===== config.mk =====
export PLATFORM = asap7
export DESIGN_NAME = ddr3_lane_read_eye_trainer
export DESIGN_NICKNAME = d
export VERILOG_FILES = /design/src/rtl/ddr3_rdtrain_pkg.sv /design/src/rtl/ddr3_rdtrain_dwell_timer.sv /design/src/rtl/ddr3_lane_read_eye_trainer.sv
export SDC_FILE = /design/constraint.sdc
export NUM_CORES = 1
export LEC_CHECK = 0
export BUFFER_PORTS_ARGS = -buffer_cell BUFx2_ASAP7_75t_R
export CORE_UTILIZATION = 30
export CORNER = BC
export CTS_CLUSTER_DIAMETER = 30
export CTS_CLUSTER_SIZE = 25
export DETAILED_ROUTE_END_ITERATION = 7
export HOLD_SLACK_MARGIN = 12.0
export SYNTH_ARGS = -nofsm -noshare
export SYNTH_HDL_FRONTEND = slang
export SYNTH_SLANG_ARGS = --single-unit
export TNS_END_PERCENT = 20

===== constraint.sdc =====
# times in ps, capacitances in fF
create_clock -name FAB_CLK -period 315 [get_ports FAB_CLK]
set_input_delay 63 -clock FAB_CLK [delete_from_list [all_inputs] [get_ports FAB_CLK]]
set_output_delay 63 -clock FAB_CLK [all_outputs]
set_load 1 [all_outputs]

===== src/rtl/ddr3_rdtrain_pkg.sv =====
// Shared types and helpers for the per-lane DDR3 read-eye trainer.
package ddr3_rdtrain_pkg;

    typedef enum logic [3:0] {
        ST_IDLE,
        ST_LOAD,
        ST_CLEAR,
        ST_SETTLE,
        ST_SAMPLE,
        ST_STEP,
        ST_GAP,
        ST_CTR_SETUP,
        ST_CTR_MOVE,
        ST_CTR_GAP,
        ST_FINISH
    } state_t;

    // Width, in cycles, of every delay-line and eye-monitor strobe.
    localparam int STROBE_W = 1;

    // Window centre, floored; evaluated wide so start+len/2 cannot wrap.
    function automatic logic [31:0] rdtrain_centre(input logic [31:0] win_start,
                                                    input logic [31:0] win_len);
        return win_start + (win_len >> 1);
    endfunction

endpackage


===== src/rtl/ddr3_rdtrain_dwell_timer.sv =====
// Loadable down-counter timing the SETTLE and SAMPLE dwell periods.
module ddr3_rdtrain_dwell_timer #(
    parameter int CNT_W = 16
) (
    input  logic             clk,
    input  logic             rst_n,
    input  logic             load,
    input  logic [CNT_W-1:0] load_val,
    output logic             zero
);

    logic [CNT_W-1:0] count;

    always_ff @(posedge clk or negedge rst_n) begin
        if (!rst_n) begin
            count <= '0;
        end else if (load) begin
            count <= load_val;
        end else if (count != '0) begin
            count <= count - 1'b1;
        end
    end

    assign zero = (count == '0);

endmodule


===== src/rtl/ddr3_lane_read_eye_trainer.sv =====
// Sweeps one lane's read delay line, tracks the widest clean tap window and
// parks the line at its centre. start is a one-cycle request taken only in IDLE.
module ddr3_lane_read_eye_trainer
    import ddr3_rdtrain_pkg::*;
#(
    parameter int TAP_W      = 8,
    parameter int MAX_TAPS   = 128,
    parameter int SETTLE_CYC = 8,
    parameter int SAMPLE_CYC = 16,
    parameter int MIN_WINDOW = 4
) (
    input  logic             FAB_CLK,
    input  logic             ARST_N,
    input  logic             start,
    output logic             busy,
    output logic             done,
    output logic             fail,
    output logic [TAP_W-1:0] center_tap,
    output logic [TAP_W-1:0] window_width,
    output logic             dl_load,
    output logic             dl_move,
    output logic             dl_direction,
    input  logic             dl_out_of_range,
    output logic             em_clear_flags,
    input  logic             em_early,
    input  logic             em_late,
    output state_t           state_dbg
);

    localparam int CNT_W = 16;
    localparam logic [TAP_W-1:0] LAST_TAP = TAP_W'(MAX_TAPS - 1);

    state_t           state;
    logic [TAP_W-1:0] cur_tap, target;
    logic [TAP_W-1:0] run_start, best_start;
    logic [TAP_W:0]   run_len, best_len;
    logic             tap_bad, oor, fail_flag;

    logic             tmr_load, tmr_zero;
    logic [CNT_W-1:0] tmr_val;

    logic             bad_now, oor_now, win_ok;
    logic [TAP_W:0]   run_len_nx;
    logic [TAP_W-1:0] run_start_nx, target_nx;

    assign tmr_load = (state == ST_CLEAR) || (state == ST_SETTLE && tmr_zero);
    assign tmr_val  = (state == ST_CLEAR) ? CNT_W'(SETTLE_CYC - 1) : CNT_W'(SAMPLE_CYC - 1);

    ddr3_rdtrain_dwell_timer #(.CNT_W(CNT_W)) u_dwell (
        .clk      (FAB_CLK),
        .rst_n    (ARST_N),
        .load     (tmr_load),
        .load_val (tmr_val),
        .zero     (tmr_zero)
    );

    // Flags from the final SAMPLE cycle are folded in before the tap is judged.
    assign bad_now      = tap_bad | em_early | em_late;
    assign oor_now      = oor | dl_out_of_range;
    assign run_len_nx   = bad_now ? '0 : run_len + 1'b1;
    assign run_start_nx = (!bad_now && run_len == '0) ? cur_tap : run_start;
    assign win_ok       = (best_len >= (TAP_W+1)'(MIN_WINDOW));
    assign target_nx    = win_ok ? TAP_W'(rdtrain_centre(32'(best_start), 32'(best_len))) : '0;
    assign state_dbg    = state;

    always_ff @(posedge FAB_CLK or negedge ARST_N) begin
        if (!ARST_N) begin
            state          <= ST_IDLE;
            busy           <= 1'b0;
            done           <= 1'b0;
            fail           <= 1'b0;
            center_tap     <= '0;
            window_width   <= '0;
            dl_load        <= 1'b0;
            dl_move        <= 1'b0;
            dl_direction   <= 1'b1;
            em_clear_flags <= 1'b0;
            cur_tap        <= '0;
            target         <= '0;
            run_start      <= '0;
            best_start     <= '0;
            run_len        <= '0;
            best_len       <= '0;
            tap_bad        <= 1'b0;
            oor            <= 1'b0;
            fail_flag      <= 1'b0;
        end else begin
            // Strobes are raised on the transition into their state, so each
            // is high exactly for the one cycle the FSM spends there.
            dl_load        <= 1'b0;
            dl_move        <= 1'b0;
            em_clear_flags <= 1'b0;
            done           <= 1'b0;
            fail           <= 1'b0;
            case (state)
                ST_IDLE: begin
                    if (start) begin
                        state        <= ST_LOAD;
                        busy         <= 1'b1;
                        dl_load      <= 1'b1;
                        dl_direction <= 1'b1;
                        cur_tap      <= '0;
                        target       <= '0;
                        run_start    <= '0;
                        best_start   <= '0;
                        run_len      <= '0;
                        best_len     <= '0;
                        fail_flag    <= 1'b0;
                        center_tap   <= '0;
                        window_width <= '0;
                    end
                end
                ST_LOAD, ST_GAP: begin
                    state          <= ST_CLEAR;
                    em_clear_flags <= 1'b1;
                    tap_bad        <= 1'b0;
                    oor            <= 1'b0;
                end
                ST_CLEAR: state <= ST_SETTLE;
                ST_SETTLE: begin
                    if (tmr_zero) state <= ST_SAMPLE;
                end
                ST_SAMPLE: begin
                    if (em_early || em_late) tap_bad <= 1'b1;
                    if (dl_out_of_range)     oor     <= 1'b1;
                    if (tmr_zero) begin
                        if (oor_now) begin
                            state        <= ST_CTR_SETUP;
                            dl_direction <= 1'b0;
                        end else begin
                            run_len   <= run_len_nx;
                            run_start <= run_start_nx;
                            // Strict compare keeps the earliest of equal-width windows.
                            if (run_len_nx > best_len) begin
                                best_len   <= run_len_nx;
                                best_start <= run_start_nx;
                            end
                            if (cur_tap == LAST_TAP) begin
                                state        <= ST_CTR_SETUP;
                                dl_direction <= 1'b0;
                            end else begin
                                state   <= ST_STEP;
                                dl_move <= 1'b1;
                            end
                        end
                    end
                end
                ST_STEP: begin
                    state   <= ST_GAP;
                    cur_tap <= cur_tap + 1'b1;
                end
                ST_CTR_SETUP: begin
                    target    <= target_nx;
                    fail_flag <= !win_ok;
                    if (cur_tap == target_nx) begin
                        state        <= ST_FINISH;
                        done         <= 1'b1;
                        fail         <= !win_ok;
                        center_tap   <= target_nx;
                        window_width <= win_ok ? TAP_W'(best_len) : '0;
                        dl_direction <= 1'b1;
                    end else begin
                        state   <= ST_CTR_MOVE;
                        dl_move <= 1'b1;
                    end
                end
                ST_CTR_MOVE: begin
                    state   <= ST_CTR_GAP;
                    cur_tap <= cur_tap - 1'b1;
                end
                ST_CTR_GAP: begin
                    if (cur_tap == target) begin
                        state        <= ST_FINISH;
                        done         <= 1'b1;
                        fail         <= fail_flag;
                        center_tap   <= target;
                        window_width <= fail_flag ? '0 : TAP_W'(best_len);
                        dl_direction <= 1'b1;
                    end else begin
                        state   <= ST_CTR_MOVE;
                        dl_move <= 1'b1;
                    end
                end
                ST_FINISH: begin
                    state <= ST_IDLE;
                    busy  <= 1'b0;
                end
                default: state <= ST_IDLE;
            endcase
        end
    end

endmodule


==> impl_metrics.json, run 1 <==
{
  "cts.clk_slew.worst_paths_ps": 27,
  "cp_top_family": "compound AO/OA/AOI/OAI gates",
  "rsz0062_at_grt": "yes",
  "fill_cells": 1585,
  "ff2ff_setup_slack_ps": 4,
  "post-dp-hpwl_um": 1620,
  "synthesis.area_um2": 100,
  "synth_commonest_cells": "DFFASRHQNx1, INVx1, AND2x2, AND3x1, AO21x1",
  "coreArea_um2": 329,
  "cts_buffers": 9,
  "ys_seq_area_share_pct": 36.4,
  "vdd_drop_max_v": 0.00615,
  "finalHoldViolations": 0,
  "port_buffers": 32,
  "m2_usage_pct": 14.7,
  "ctsLongestPathBuffers": 2,
  "worst_pin_slew_ps": 133,
  "timing.max_cap.violations": 0,
  "holdBufCountCts": 0,
  "hold_ws_ps": 25.7,
  "vias": 7070,
  "register_area_um2": 36.4,
  "cp_slowest_cell": "DFFASRHQNx1",
  "htree_num_levels": 3,
  "status": "finished clean",
  "cp_num_buf_inv": 2,
  "ys_warn_count": 1,
  "wl_m4_um": 168,
  "gp_congestion": 0.577,
  "criticalPathCategory": "flip-flop to flip-flop",
  "hold_class": "input port to flip-flop",
  "critical_path_required_ps": 353,
  "synth_seq_cells": 96,
  "nNetsFinal": 851,
  "powerDensity_nw_per_um2": 23200,
  "grt_max_degree": 37,
  "ys_types": 53,
  "clkLatencyLatePin_ps": 53,
  "dp.cells": 963,
  "path_cells": "NOR2x2, FAx1, BUFx3, XOR2x2, OR3x1, AO21x1, AO22x1, AO221x1, AOI211x1, BUFx3, AO21x1, OA211x2",
  "grt_pass1_wl_um": 3270,
  "ioPinCount": 33,
  "clock_skew_ps": 6.77,
  "clock_sinks": 96,
  "max_freq_ghz": 3.22,
  "die_h_um": 20.3,
  "multi_input_area_um2": 55.9,
  "placed_area_um2": 111,
  "p_total_uw": 2630,
  "netlist_top_cells_area": "DFFASRHQNx1, XNOR2x2, AOI221x1",
  "m4_usage_pct": 1.26,
  "synth_cells": 695,
  "drv_slew": 0,
  "dr_wl_m3_um": 1070,
  "cp_max_fo": 8,
  "synth_async_sr_flop_share_pct": 100,
  "clockRootBuffer": "BUFx4",
  "die-area_um2": 411,
  "period_minus_slack_ps": 311,
  "start_util_pct": 30.4,
  "finalSetupViolCount": 0,
  "post-place-ws_ps": -17.4,
  "grt_pass1_vias": 6289,
  "synth_flop_cell": "DFFASRHQNx1",
  "cts_tree": "built",
  "route.detailed.drc": 0,
  "viasPerCell": 7.21,
  "groute.usage.overall_pct": 6.25,
  "fin_area_um2": 113,
  "drive_gt1_share_pct": 34.8,
  "die_width_um": 20.3,
  "instances_no_fill": 981,
  "antenna_left": 0,
  "post-route-period-util_pct": 98.7,
  "grt-busiest-layer": "M2",
  "setup_slack_ps": 4.23,
  "worstPathArrival_ps": 349,
  "crit_path_start_kind": "flip-flop",
  "drt-m2-wl_um": 831,
  "yosysTopAreaCell": "DFFASRHQNx1",
  "synth_most_common_cell": "DFFASRHQNx1",
  "wl_um": 2100,
  "global_route.overflow_total": 0,
  "syn_avg_cell_area_um2": 0.144,
  "firstDrtPassIters": 2,
  "drt_iter0_markers": 211,
  "slew_headroom_pct": 58.3,
  "p_leak_uw": 0.0601,
  "antenna_cells": 0,
  "critPathMaxStageDelay_ps": 52,
  "wl_per_cell_um": 2.14,
  "critPathCaptureType": "flip-flop",
  "num_rows": 67,
  "m3_usage_pct": 12.9,
  "synthToLayoutAreaGrowth_pct": 13.1,
  "synth_top_area_share_pct": 36.4
}
kinds of logic (layout without fill, tap and decap cells):
group                      count (synthesis)  in the layout  share of synthesized area (%)
adders and majority gates                  9              9                           1.40
AOI/OAI and AO/OA                        223            223                           28.3
and+or+nand+nor                          209            209                           19.7
xor gates and xnor gates                  39             39                           6.25
DFF                                       96             96                           36.4
buffers and inverters                    118            175                           7.90
other                                      1             96                         0.0437
power breakdown:
group | total (µW) | switching [µW] | internal (µW) | leakage [µW]
registers | 692 | 144 | 547 | 0.0103
clock network | 283 | 171 | 112 | 0.00138
logic | 1650 | 824 | 828 | 0.0484
total | 2630 | 1140 | 1490 | 0.0601
routing by layer:
layer  up-vias  part of all wire (%)
M7           -                     0
M6           0                     0
M5           0                   1.6
M4          38                   8.0
M3         329                    51
M2        4054                    40
M1        2649                     -
worst min-delay path, delay by kind of cell:
kind | cells | cell delay [ps]
AO/OA/AOI/OAI | 1 | 7
buffers and inverters | 1 | 13
AND/OR/NAND/NOR | 1 | 9
layout make-up:
cell class / count / area share (%)
inverters: 66 / 2.56
clock inverters: 4 / 0.528
flip-flops and latches: 96 / 32.2
multi-input cells: 480 / 49.4
repair buffers: 93 / 6.98
tie cells: 96 / 3.71
clock buffers: 12 / 1.19
well taps: 134 / 3.45
sequential cells by signal (all words and copies together), names as in the netlist, 8 cells and up:
signal         flops
center_tap         8
cur_tap            8
target             8
run_len            9
best_len           9
best_start         8
u_dwell.count     16
run_start          8
window_width       8
repair_timing:
action / 4_1_cts / 5_1_grt
setup buffers: 1 / 1
gates resized for setup: 0 / 2
pin swaps: 1 / 3
setup endpoints to repair: 20 / 8
cells in the final DEF, fill, tap and decap left out, types with 9 or more instances in the layout:
cell type | netlist | routed
AND4x1 | 11 | 11
BUFx3 | 6 | 57
OR3x1 | 21 | 21
AOI211x1 | 10 | 10
BUFx4 | 0 | 9
XNOR2x2 | 26 | 26
OA21x2 | 36 | 36
AO21x1 | 39 | 38
NOR2x1 | 32 | 31
OAI21x1 | 28 | 28
AOI221x1 | 19 | 19
OAI22x1 | 12 | 12
AND3x1 | 39 | 38
AO32x1 | 11 | 11
DFFASRHQNx1 | 96 | 96
TIEHIx1 | 1 | 96
OA211x2 | 19 | 19
XOR2x2 | 13 | 13
AND2x2 | 43 | 43
NAND2x1 | 24 | 24
BUFx2 | 29 | 33
OR2x2 | 12 | 12
INVx1 | 65 | 65
AOI21x1 | 25 | 25
metrics by stage:
stage	util (%)	setup TNS, ps
final	34.4	0
after global routing	34.4	-14.2
after CTS	34.3	0
after detailed placement	33.7	-158
after global placement	33.7	-81.6
after floorplan	-	-177
final timing paths:
kind                                  from       endpoint  cells past startpoint
min reg2reg                           busy           busy                      1
max in group asynchronous           ARST_N   run_start[1]                      2
max                          best_start[0]  center_tap[0]                     12
min in group asynchronous           ARST_N     run_len[2]                      1
min                        dl_out_of_range            oor                      3
max reg2reg                  best_start[0]  center_tap[0]                     12
Note: power is estimated with default switching activity, not from simulation.
==> inputs of run 2 (changes only) <==
- CELL_PAD_IN_SITES_DETAIL_PLACEMENT: default -> 0
- CELL_PAD_IN_SITES_GLOBAL_PLACEMENT: default -> 1
- PLACE_DENSITY_LB_ADDON: default -> 0.1
==> run 2 against run 1 <==
Compared with the run above: fmax grew 1.2%; worst setup slack gained 3.6 ps; final cell count shrank 0.31%.
==> impl_metrics.json, run 2 (synthesis gave the netlist of run 1 again) <==
{
  "status": "finished clean",
  "crit_path_start_kind": "flip-flop",
  "wl_per_cell_um": 2.34,
  "ctsLongestPathBuffers": 2,
  "period_minus_slack_ps": 307,
  "post-dp-hpwl_um": 1780,
  "final_cell_mix": "DFFASRHQNx1, TIEHIx1, INVx1, BUFx3, AND2x2",
  "drive_gt1_share_pct": 34.7,
  "ioPinCount": 33,
  "start_util_pct": 30.4,
  "cp_slowest_cell": "DFFASRHQNx1",
  "crit_top_cell": "BUFx3",
  "rsz0062_at_grt": "no",
  "path_cells": "NOR2x2, FAx1, BUFx3, BUFx6f, OR4x1, AO21x1, AO22x1, AO221x1, AOI211x1, BUFx3, AND3x4, OA21x2",
  "criticalPathCategory": "flip-flop to flip-flop",
  "post-route-period-util_pct": 97.5,
  "groute.usage.overall_pct": 6.84,
  "nNetsFinal": 849,
  "largest_reg_flops": 16,
  "r2r_cells": 12,
  "slew_headroom_pct": 45.2,
  "grt_pass1_wl_um": 3520,
  "hold_class": "input port to async pin",
  "placed_area_um2": 111,
  "die_width_um": 20.3,
  "powerDensity_nw_per_um2": 23300,
  "critPathCaptureType": "flip-flop",
  "antenna_cells": 0,
  "max_freq_ghz": 3.26,
  "drv_slew": 0,
  "antenna_left": 0,
  "reg.largest.list": "u_dwell.count x16, best_len x9, run_len x9",
  "htree_num_levels": 3,
  "finalHoldViolations": 0,
  "fin_area_um2": 113,
  "r2r_end": "state_dbg[1]",
  "finalSetupViolCount": 0,
  "wl_um": 2290,
  "clock_sinks": 96,
  "max_flop_register": "u_dwell.count",
  "grt_pass1_vias": 6313,
  "drt_iter0_markers": 127,
  "ff2ff_setup_slack_ps": 8,
  "critical_path_required_ps": 353,
  "num_rows": 67,
  "global_route.overflow_total": 0,
  "die-area_um2": 411,
  "port_buffers": 32,
  "cts.clk_slew.worst_paths_ps": 22,
  "cp_max_fo": 3,
  "vias": 7029,
  "worst_pin_slew_ps": 175,
  "p_leak_uw": 0.0598,
  "grt_max_degree": 77,
  "hold_ws_ps": 17.0,
  "gp_congestion": 0.558,
  "clock_skew_ps": 5.50,
  "viasPerCell": 7.19,
  "die_h_um": 20.3,
  "r2r-start": "best_len[1]",
  "clkLatencyLatePin_ps": 52,
  "timing.max_cap.violations": 0,
  "synthToLayoutAreaGrowth_pct": 12.8,
  "route.detailed.drc": 0,
  "clockRootBuffer": "BUFx4",
  "cts_buffers": 9,
  "vdd_drop_max_v": 0.00691,
  "coreArea_um2": 329,
  "critPathMaxStageDelay_ps": 51,
  "worstPathArrival_ps": 346,
  "firstDrtPassIters": 3,
  "cts_tree": "built"
}
run 2: worst max-delay path by stage:
stage,startpoint,end,slack (ps)
after floorplan,best_len[1],state_dbg[1],-24
after global placement,best_len[2],state_dbg[1],-22
after detailed placement,best_start[0],state_dbg[1],-25
after CTS,best_len[1],state_dbg[1],4
after global routing,best_len[1],center_tap[0],0.2
final,best_len[1],state_dbg[1],8
run 2: critical path, delay by kind of cell, from the launching register on:
kind	cells	cell delay, ps
AOI/OAI and AO/OA	5	93
adders and majority gates	1	39
buffers and inverters	3	52
DFF	1	51
and+or+nand+nor	3	58
run 2: power breakdown:
part / internal (µW) / switching [µW] / total, µW
sequential: 548 / 149 / 696
clock: 95.4 / 166 / 261
combinational: 843 / 831 / 1670
run 2: repair_timing:
action	CTS	global route
setup buffers	2	1
hold endpoints to repair	0	0
hold buffers	0	0
resized for setup	0	5
pin swaps	1	2
endpoints found under the setup margin	21	5
run 2: routing by layer:
layer | wire, µm | track usage [%]
M2 | 993 | 16.6
M3 | 1160 | 14.1
M4 | 105 | 1.28
M5 | 27 | 1.23
M6 | 0 | 0
M7 | 0 | 0
run 2: area by class of cell:
type / count / area, µm²
fill: 1577 / 216
multi-input combinational: 480 / 55.9
sequential: 96 / 36.4
timing repair buffer: 91 / 7.84
tie: 96 / 4.20
tap: 134 / 3.91
inverter: 66 / 2.92
clock buffer: 11 / 1.17
clock inverter: 4 / 0.554
run 2: metrics by stage:
stage          instances  setup TNS, ps  power [µW]  utilization [%]  worst slack, ps
2_1_floorplan        790           -177        2120                -            -23.8
3_3_place_gp         960           -236        2350             33.6            -22.2
3_5_place_dp         960           -298        2360             33.6            -24.8
4_1_cts              977              0        2640             34.2             3.75
5_1_grt              978              0        2740             34.3            0.222
6_report             978              0        2630             34.3             7.82
==> inputs of run 3 (changes only) <==
- CTS_BUF_LIST: default -> BUFx4_ASAP7_75t_R BUFx8_ASAP7_75t_R
==> run 3 against run 2 <==
Compared with the run above: utilization about the same; critical path depth unchanged; register-to-register slack about the same; global-route usage unchanged; worst hold slack unchanged; critical path type unchanged; first-iteration DRC count unchanged; power up 0.13%; largest power group unchanged; clock skew about the same.
==> impl_metrics.json, run 3 (synthesis gave the netlist of run 1 again) <==
{
  "status": "finished clean",
  "post-dp-hpwl_um": 1780,
  "finalHoldViolations": 0,
  "critPathCaptureType": "flip-flop",
  "ioPinCount": 33,
  "coreArea_um2": 329,
  "hold_ws_ps": 17.0,
  "wl_um": 2290,
  "ctsLongestPathBuffers": 2,
  "clock_skew_ps": 5.50,
  "wl_per_cell_um": 2.34,
  "p_leak_uw": 0.0598,
  "grt_max_degree": 77,
  "fill_cells": 1578,
  "cts_tree": "built",
  "cp_max_fo": 3,
  "num_rows": 67,
  "holdBufCountCts": 0,
  "clock_sinks": 96,
  "viasPerCell": 7.19,
  "vias": 7029,
  "clockRootBuffer": "BUFx4",
  "port_buffers": 32,
  "cts_buffers": 9,
  "antenna_left": 0,
  "p_total_uw": 2640,
  "max_freq_ghz": 3.26,
  "vdd_drop_max_v": 0.00691,
  "gp_congestion": 0.558,
  "register_area_um2": 36.4,
  "global_route.overflow_total": 0,
  "die-area_um2": 411,
  "grt_pass1_vias": 6313,
  "drv_slew": 0,
  "critical_path_required_ps": 353,
  "route.detailed.drc": 0,
  "finalSetupViolCount": 0,
  "die_width_um": 20.3,
  "period_minus_slack_ps": 307,
  "post-route-period-util_pct": 97.5,
  "groute.usage.overall_pct": 6.84,
  "nNetsFinal": 849,
  "htree_num_levels": 3,
  "dr_wl_m3_um": 1160,
  "drt-m2-wl_um": 993,
  "setup_slack_ps": 7.82,
  "rsz0062_at_grt": "no",
  "cts.clk_slew.worst_paths_ps": 22,
  "die_h_um": 20.3,
  "firstDrtPassIters": 3,
  "crit_path_start_kind": "flip-flop",
  "antenna_cells": 0,
  "synthToLayoutAreaGrowth_pct": 12.9,
  "multi_input_area_um2": 55.9,
  "clkLatencyLatePin_ps": 53,
  "highest_layer": "M5",
  "timing.max_cap.violations": 0,
  "powerDensity_nw_per_um2": 23300,
  "largest_reg_flops": 16,
  "criticalPathCategory": "flip-flop to flip-flop",
  "worst_pin_slew_ps": 175,
  "worstPathArrival_ps": 346,
  "slew_headroom_pct": 45.2,
  "final_cell_mix": "DFFASRHQNx1, TIEHIx1, INVx1, BUFx3, AND2x2",
  "hold_class": "input port to async pin",
  "fin_area_um2": 113,
  "grt_pass1_wl_um": 3520,
  "post-place-ws_ps": -24.8,
  "placed_area_um2": 111,
  "start_util_pct": 30.4,
  "drt_iter0_markers": 127,
  "max_flop_register": "u_dwell.count",
  "reg.largest.list": "u_dwell.count x16, best_len x9, run_len x9",
  "drive_gt1_share_pct": 34.7,
  "wl_m4_um": 105
}
run 3: cell types whose count changed in the layout (fill, tap and decap cells not counted):
cell   change
BUFx2      -1
BUFx4      +1
run 3: repair_timing:
action / CTS / global route
resized for setup: 0 / 5
pin swaps: 1 / 2
setup endpoints to repair: 21 / 5
setup buffers: 2 / 1
run 3: layout make-up:
class / instances / share of cell area, %
inverter: 66 / 2.58
tie: 96 / 3.72
multi-input combinational: 480 / 49.5
clock inverter: 4 / 0.491
timing repair buffer: 91 / 6.95
tap: 134 / 3.46
clock buffer: 11 / 1.06
sequential: 96 / 32.2
run 3: power breakdown:
part / total [µW] / switching [µW] / internal [µW]
Clock: 265 / 166 / 98.8
Combinational: 1670 / 831 / 843
Sequential: 696 / 149 / 548
Total: 2640 / 1150 / 1490
run 3: worst paths after layout:
check,startpoint,endpoint,slack (ps),depth (start not counted)
max,best_len[1],state_dbg[1],8,12
min,ARST_N,center_tap[7],17,1
max reg2reg,best_len[1],state_dbg[1],8,12
min reg2reg,busy,busy,38,1
max in group asynchronous,ARST_N,oor,202,2
min in group FAB_CLK,dl_out_of_range,oor,27,3
run 3: per-stage QoR:
step | util (%) | std cells | setup TNS [ps]
after global placement | 33.6 | 960 | -236
after global routing | 34.3 | 978 | 0
after CTS | 34.2 | 977 | 0
final | 34.3 | 978 | 0
after detailed placement | 33.6 | 960 | -298
after floorplan | - | 790 | -177
run 3: routing by layer:
layer	vias up	GRT usage (%)
M1	2644	-
M4	26	1.28
M3	244	14.1
M2	4115	16.6
M7	-	0
M5	0	1.23
M6	0	0
run 3: critical path, stage by stage, from the launching register on:
cell	delay (ps)
DFFASRHQNx1	51
NOR2x2	12
FAx1	39
BUFx3	19
BUFx6f	13
OR4x1	25
AO21x1	15
AO22x1	18
AO221x1	27
AOI211x1	19
BUFx3	20
AND3x4	21
OA21x2	15
